==> config.mk <==
export PLATFORM = asap7
export DESIGN_NAME = serial_pattern_gen
export DESIGN_NICKNAME = d
export VERILOG_FILES = /design/src/rtl/serial_pattern_gen.sv
export SDC_FILE = /design/constraint.sdc
export NUM_CORES = 1
export LEC_CHECK = 0
export ABC_CLOCK_PERIOD_IN_PS = 760
export BUFFER_PORTS_ARGS = -buffer_cell BUFx2_ASAP7_75t_R
export CAP_MARGIN = 20
export CORE_MARGIN = 3
export CORE_UTILIZATION = 55
export CORNER = WC
export CTS_BUF_LIST = BUFx8_ASAP7_75t_R
export CTS_CLUSTER_SIZE = 25
export DETAILED_ROUTE_END_ITERATION = 8
export PLACE_DENSITY = 0.78
export SLEW_MARGIN = 0
export SYNTH_ARGS = -nofsm -noshare
export SYNTH_HDL_FRONTEND = slang
export SYNTH_SLANG_ARGS = --single-unit
==> constraint.sdc <==
# times in ps, capacitances in fF
create_clock -name cp -period 760 [get_ports cp]
set_input_delay 152 -clock cp [delete_from_list [all_inputs] [get_ports cp]]
set_output_delay 152 -clock cp [all_outputs]
set_load 1 [all_outputs]
==> src/rtl/serial_pattern_gen.sv <==
// serial_pattern_gen: holds a loaded bit pattern and shifts it out MSB-first
// on x, one bit per BIT_CYCLES clocks, optionally repeating with no gap.
// x is the MSB of the shift register flop, so it is glitch-free.
module serial_pattern_gen #(
  parameter int WIDTH      = 8,
  parameter int BIT_CYCLES = 1,
  parameter int LW         = $clog2(WIDTH + 1)
) (
  input  logic             cp,
  input  logic             rd,
  input  logic             load,
  input  logic [WIDTH-1:0] pattern,
  input  logic [LW-1:0]    len,
  input  logic             start,
  input  logic             repeat_en,
  input  logic             stop,
  output logic             x,
  output logic             x_valid,
  output logic             busy,
  output logic             done,
  output logic [LW-1:0]    bit_idx
);

  localparam int            TW        = (BIT_CYCLES > 1) ? $clog2(BIT_CYCLES) : 1;
  localparam logic [TW-1:0] TICK_LAST = TW'(BIT_CYCLES - 1);
  localparam logic [LW-1:0] LEN_MAX   = LW'(WIDTH);

  typedef enum logic {IDLE = 1'b0, RUN = 1'b1} state_t;

  state_t           r_state, w_state;
  logic [WIDTH-1:0] r_pat, w_pat;
  logic [WIDTH-1:0] r_sh, w_sh;
  logic [LW-1:0]    r_len, w_len;
  logic [TW-1:0]    r_tick, w_tick;
  logic [LW-1:0]    r_idx, w_idx;
  logic             r_xv, w_xv;
  logic             r_busy, w_busy;
  logic             r_done, w_done;
  logic [WIDTH-1:0] w_src_pat;

  // Length 0 (also the post-reset value) and oversize lengths mean a full-width pass.
  function automatic logic [LW-1:0] eff_len(input logic [LW-1:0] l);
    if (l == '0 || l > LEN_MAX) return LEN_MAX;
    return l;
  endfunction

  // Next-state and next-output logic; stop overrides everything else.
  always_comb begin
    w_state   = r_state;
    w_pat     = r_pat;
    w_sh      = r_sh;
    w_len     = r_len;
    w_tick    = r_tick;
    w_idx     = r_idx;
    w_xv      = r_xv;
    w_busy    = r_busy;
    w_done    = 1'b0;
    w_src_pat = load ? pattern : r_pat;
    if (stop) begin
      w_state = IDLE;
      w_sh    = '0;
      w_xv    = 1'b0;
      w_busy  = 1'b0;
      w_idx   = '0;
      w_tick  = '0;
    end else begin
      case (r_state)
        IDLE: begin
          if (load) begin
            w_pat = pattern;
            w_len = eff_len(len);
          end
          if (start) begin
            w_sh    = w_src_pat;
            w_xv    = 1'b1;
            w_busy  = 1'b1;
            w_idx   = '0;
            w_tick  = '0;
            w_state = RUN;
          end
        end
        RUN: begin
          if (r_tick != TICK_LAST) begin
            w_tick = r_tick + 1'b1;
          end else begin
            w_tick = '0;
            if (r_idx == eff_len(r_len) - 1'b1) begin
              if (repeat_en) begin
                w_sh  = r_pat;
                w_idx = '0;
              end else begin
                w_state = IDLE;
                w_sh    = '0;
                w_xv    = 1'b0;
                w_busy  = 1'b0;
                w_idx   = '0;
                w_done  = 1'b1;
              end
            end else begin
              w_sh  = {r_sh[WIDTH-2:0], 1'b0};
              w_idx = r_idx + 1'b1;
            end
          end
        end
        default: w_state = IDLE;
      endcase
    end
  end

  // State and output registers with asynchronous clear.
  always_ff @(posedge cp or negedge rd) begin
    if (!rd) begin
      r_state <= IDLE;
      r_pat   <= '0;
      r_sh    <= '0;
      r_len   <= '0;
      r_tick  <= '0;
      r_idx   <= '0;
      r_xv    <= 1'b0;
      r_busy  <= 1'b0;
      r_done  <= 1'b0;
    end else begin
      r_state <= w_state;
      r_pat   <= w_pat;
      r_sh    <= w_sh;
      r_len   <= w_len;
      r_tick  <= w_tick;
      r_idx   <= w_idx;
      r_xv    <= w_xv;
      r_busy  <= w_busy;
      r_done  <= w_done;
    end
  end

  assign x       = r_sh[WIDTH-1];
  assign x_valid = r_xv;
  assign busy    = r_busy;
  assign done    = r_done;
  assign bit_idx = r_idx;

endmodule

==> flow_summary.html <==
<table>
<tr><th>Metric</th><th>Value</th></tr>
<tr><th colspan="2">Timing</th></tr>
<tr><td>Worst-margin pin slew</td><td>201 ps</td></tr>
<tr><td>Setup clock skew after layout</td><td>~2.9 ps</td></tr>
<tr><td>Number of max-slew violations in the final report</td><td>0</td></tr>
<tr><td>Final worst path period share</td><td>69.4%</td></tr>
<tr><td>Unrepaired setup endpoints after global routing</td><td>no</td></tr>
<tr><td>Minimum hold slack</td><td>93.1 ps</td></tr>
<tr><td>Fmax</td><td>1.90 GHz</td></tr>
<tr><td>Period minus WS final</td><td>527 ps</td></tr>
<tr><td>Number of hold-slack violations in the final timing report</td><td>0</td></tr>
<tr><td>Setup violation total in the final timing report</td><td>0</td></tr>
<tr><td>Setup tns final</td><td>0 ps</td></tr>
<tr><td>Rel. slew slack</td><td>37.1%</td></tr>
<tr><th colspan="2">Critical path</th></tr>
<tr><td>Setup crit end kind</td><td>flop</td></tr>
<tr><td>Critical Setup Path Class</td><td>reg2reg</td></tr>
<tr><td>Reg2Reg Depth</td><td>6</td></tr>
<tr><td>Standard cell with the maximum stage delay on the critical path</td><td>DFFASRHQNx1</td></tr>
<tr><td>Required time of the critical path</td><td>792 ps</td></tr>
<tr><td>Max stage delay on crit path</td><td>119 ps</td></tr>
<tr><td>Number of buffer and inverter stages on the critical path</td><td>0</td></tr>
<tr><td>Startpoint Class</td><td>flop</td></tr>
<tr><td>Gate family responsible for the most delay along the worst path</td><td>simple AND/OR/NAND/NOR gates</td></tr>
<tr><td>Signal arrival time at the worst endpoint</td><td>559 ps</td></tr>
<tr><td>CP Cell Sequence</td><td>XOR2x1, OR4x1, OA211x2, OR3x1, OR5x1, AOI22x1</td></tr>
<tr><td>FF-to-FF End</td><td>r_sh[0]</td></tr>
<tr><td>Crit Reg-Reg Startpoint</td><td>bit_idx[1]</td></tr>
<tr><td>Slack of the worst reg-to-reg path</td><td>233 ps</td></tr>
<tr><td>Worst-path fanout max</td><td>11</td></tr>
<tr><th colspan="2">Yosys</th></tr>
<tr><td>Instance count of the mapped netlist</td><td>173</td></tr>
<tr><td>Top cells by area, synth</td><td>DFFASRHQNx1 43%, AO21x1 8.5%, AND3x1 5.6%, INVx1 4.5%, NOR2x1 4.5%</td></tr>
<tr><td>Cell accounting for the most synthesized area</td><td>DFFASRHQNx1</td></tr>
<tr><td>Post-synthesis instance area</td><td>roughly 24 sq um</td></tr>
<tr><td>Number of distinct library cells after synthesis</td><td>33</td></tr>
<tr><td>Sequential fraction of the synthesis area</td><td>43.5%</td></tr>
<tr><td>Post-Synthesis Mean Instance Area</td><td>0.136 sq um</td></tr>
<tr><td>#FFs+latches synth</td><td>27</td></tr>
<tr><td>Share of the synthesized area in the top cell type</td><td>around 43%</td></tr>
<tr><td>Dominant synthesized flop cell</td><td>DFFASRHQNx1</td></tr>
<tr><td>Commonest cells in the synthesized netlist</td><td>27 x DFFASRHQNx1, 24 x INVx1, 23 x AO21x1, 15 x AND3x1, 12 x NOR2x1</td></tr>
<tr><td>Most common cell in the synthesized netlist</td><td>DFFASRHQNx1</td></tr>
<tr><td>Post-synthesis async set-or-reset flop share</td><td>between 90% and 100%</td></tr>
<tr><td>Synth warn</td><td>1</td></tr>
<tr><th colspan="2">Routing</th></tr>
<tr><td>Post-DRT Antenna Nets</td><td>0</td></tr>
<tr><td>Detail-routed net length per standard cell</td><td>1.84 microns</td></tr>
<tr><td>DRT iter0 DRCs</td><td>36</td></tr>
<tr><td>DRC viols</td><td>0</td></tr>
<tr><td>Vias per std cell</td><td>6.56</td></tr>
<tr><td>Total wire length after detailed routing</td><td>483 microns</td></tr>
<tr><td>Iteration count of the initial detailed-routing pass</td><td>4</td></tr>
<tr><td>Total via count in the routed design</td><td>1720</td></tr>
<tr><th colspan="2">Min path</th></tr>
<tr><td>Worst hold path stage count</td><td>1</td></tr>
<tr><td>Hold wc startpoint</td><td>r_sh[0]</td></tr>
<tr><td>Hold Crit Class</td><td>reg2reg</td></tr>
<tr><td>Worst Hold Path EP</td><td>r_sh[0]</td></tr>
<tr><th colspan="2">Run</th></tr>
<tr><td>Max capacitance violation total</td><td>0</td></tr>
<tr><th colspan="2">Clock network</th></tr>
<tr><td>Number of buffers created by CTS</td><td>3</td></tr>
<tr><td>Clock tree from TritonCTS</td><td>done</td></tr>
<tr><td>CTS H-tree lvls</td><td>1</td></tr>
<tr><td>Resized cells post-CTS</td><td>0</td></tr>
<tr><td>Largest buffer count on any clock path</td><td>2</td></tr>
<tr><td>Insertion delay of the later-clocked pin in the worst-skew pair</td><td>about 65 ps</td></tr>
<tr><td>Clock slew seen by the registers of the worst setup and hold paths</td><td>26 ps</td></tr>
<tr><td>Count of hold-fix buffers inserted at cts</td><td>0</td></tr>
<tr><td>Root Buffer Master</td><td>BUFx8</td></tr>
<tr><td>Count of clock tree sinks</td><td>27</td></tr>
<tr><td>Number of buffers inserted to repair setup after CTS</td><td>0</td></tr>
<tr><th colspan="2">Cells and area</th></tr>
<tr><td>Layout-stage area growth over the synthesis result</td><td>15.8%</td></tr>
<tr><td>ANT cells</td><td>0</td></tr>
<tr><td>Footprint of the flip-flops and latches</td><td>10.2 sq um</td></tr>
<tr><td>Fillers</td><td>220</td></tr>
<tr><td>Area of the multi-input gates</td><td>10.9 sq um</td></tr>
<tr><td>Share of post-route cells with drive strength above 1</td><td>around a quarter</td></tr>
<tr><td>Post-layout nets</td><td>between 200 and 250</td></tr>
<tr><th colspan="2">Power</th></tr>
<tr><td>PnR Total Power</td><td>0.0707 mW</td></tr>
<tr><td>LEAKAGE</td><td>248 nW</td></tr>
<tr><td>Power Density</td><td>roughly 2600 nW/um^2</td></tr>
<tr><td>Worst-case vdd ir drop</td><td>1.34 mV</td></tr>
<tr><th colspan="2">Floorplanning</th></tr>
<tr><td>Number of top-level pins</td><td>26</td></tr>
<tr><td>Die Y</td><td>12.5 microns</td></tr>
<tr><td>Die area</td><td>between 150 and 200 sq um</td></tr>
<tr><td>Area of the placeable core</td><td>40.2 sq um</td></tr>
<tr><td>Die X</td><td>12.5 microns</td></tr>
<tr><td>Effective utilization at floorplan</td><td>58.5%</td></tr>
<tr><td>Total number of placement rows</td><td>23</td></tr>
<tr><th colspan="2">Global routing</th></tr>
<tr><td>Tot GR Track Use</td><td>3.66%</td></tr>
<tr><td>Wire length of the first global-routing pass</td><td>about 800 microns</td></tr>
<tr><td>Total congestion overflow after global routing</td><td>0</td></tr>
<tr><td>Pin count of the biggest net entering global routing</td><td>28</td></tr>
<tr><td>Vias in the first global route</td><td>1619</td></tr>
<tr><th colspan="2">Outcome</th></tr>
<tr><td>Outcome</td><td>finished clean</td></tr>
<tr><th colspan="2">Placed design</th></tr>
<tr><td>Final weighted congestion in routability-driven placement</td><td>between 0.4 and 0.5</td></tr>
<tr><td>Detailed-placement wirelength estimate</td><td>389 microns</td></tr>
<tr><td>Input/output buffers</td><td>25</td></tr>
</table>
-- per-stage QoR --
stage | cell area (sq um) | worst slack, ps | std cells | util, %
CTS | 27.3 | 235 | 262 | 67.8
detailed placement | 26.7 | 236 | 258 | 66.3
finish | 27.3 | 233 | 262 | 67.8
global route | 27.3 | 220 | 262 | 67.8
floorplan | 24.7 | 236 | 199 | -
global placement | 26.7 | 245 | 258 | 66.3
-- registers in the layout, summed over array words and instances (netlist names) --
register,cells
r_len,4
r_sh,8
done,1
r_state,1
busy,1
r_pat,8
bit_idx,4
-- power by group --
group / internal [mW] / switching, mW / total [mW]
Combinational: 0.00871 / 0.00918 / 0.0181
Clock: 0.0108 / 0.00976 / 0.0205
Sequential: 0.0284 / 0.00367 / 0.0321
-- logic make-up after synthesis --
kind of cell	count (synthesis)	share of synthesized area, %
DFF	27	43.5
xor gates and xnor gates	2	1.42
AOI/OAI and AO/OA	47	21.2
other	1	0.186
and+or+nand+nor	58	23.8
buffers and inverters	38	9.85
-- cells in the final DEF, fill, tap and decap left out, types with 4 or more instances in the layout --
master       count
TIEHIx1         27
AND2x2           4
NOR2x1          12
OAI21x1          5
AND3x1          15
OR5x2            5
OR3x1            5
DFFASRHQNx1     27
AO21x1          23
INVx1           25
NAND2x1          6
AO221x1          5
BUFx2           25
-- final cells by class --
class,instances,area share (%)
multi-input combinational,107,40.2
inverter,26,4.28
clock buffer,3,1.93
tap,46,4.92
tie,27,4.33
sequential,27,37.5
timing repair buffer,25,6.68
clock inverter,1,0.160
-- worst register-to-register path, delay by kind of cell, from the launching register on --
family	cells	stage delay, ps
AOI/OAI and AO/OA	2	97
and+or+nand+nor	3	229
DFF	1	119
xor gates and xnor gates	1	50
-- routing by layer --
layer / wire length [microns] / vias up / global-route usage [%]
M4: 61 / 14 / 1.92
M6: 0 / 0 / 0
M7: 0 / - / 0
M5: 18 / 0 / 1.05
M2: 183 / 936 / 7.93
M3: 221 / 101 / 6.92
M1: - / 669 / -
-- how the worst max path moves through the flow --
stage,startpoint,cells past startpoint,endpoint,slack [ps]
after floorplan,r_len[1],8,r_sh[0],236
after global placement,bit_idx[1],6,r_sh[0],245
after detailed placement,bit_idx[1],6,r_sh[0],236
after CTS,bit_idx[1],6,r_sh[0],235
after global routing,r_len[1],6,r_sh[0],220
final,bit_idx[1],6,r_sh[0],233
Note: power is estimated with default switching activity, not from simulation.
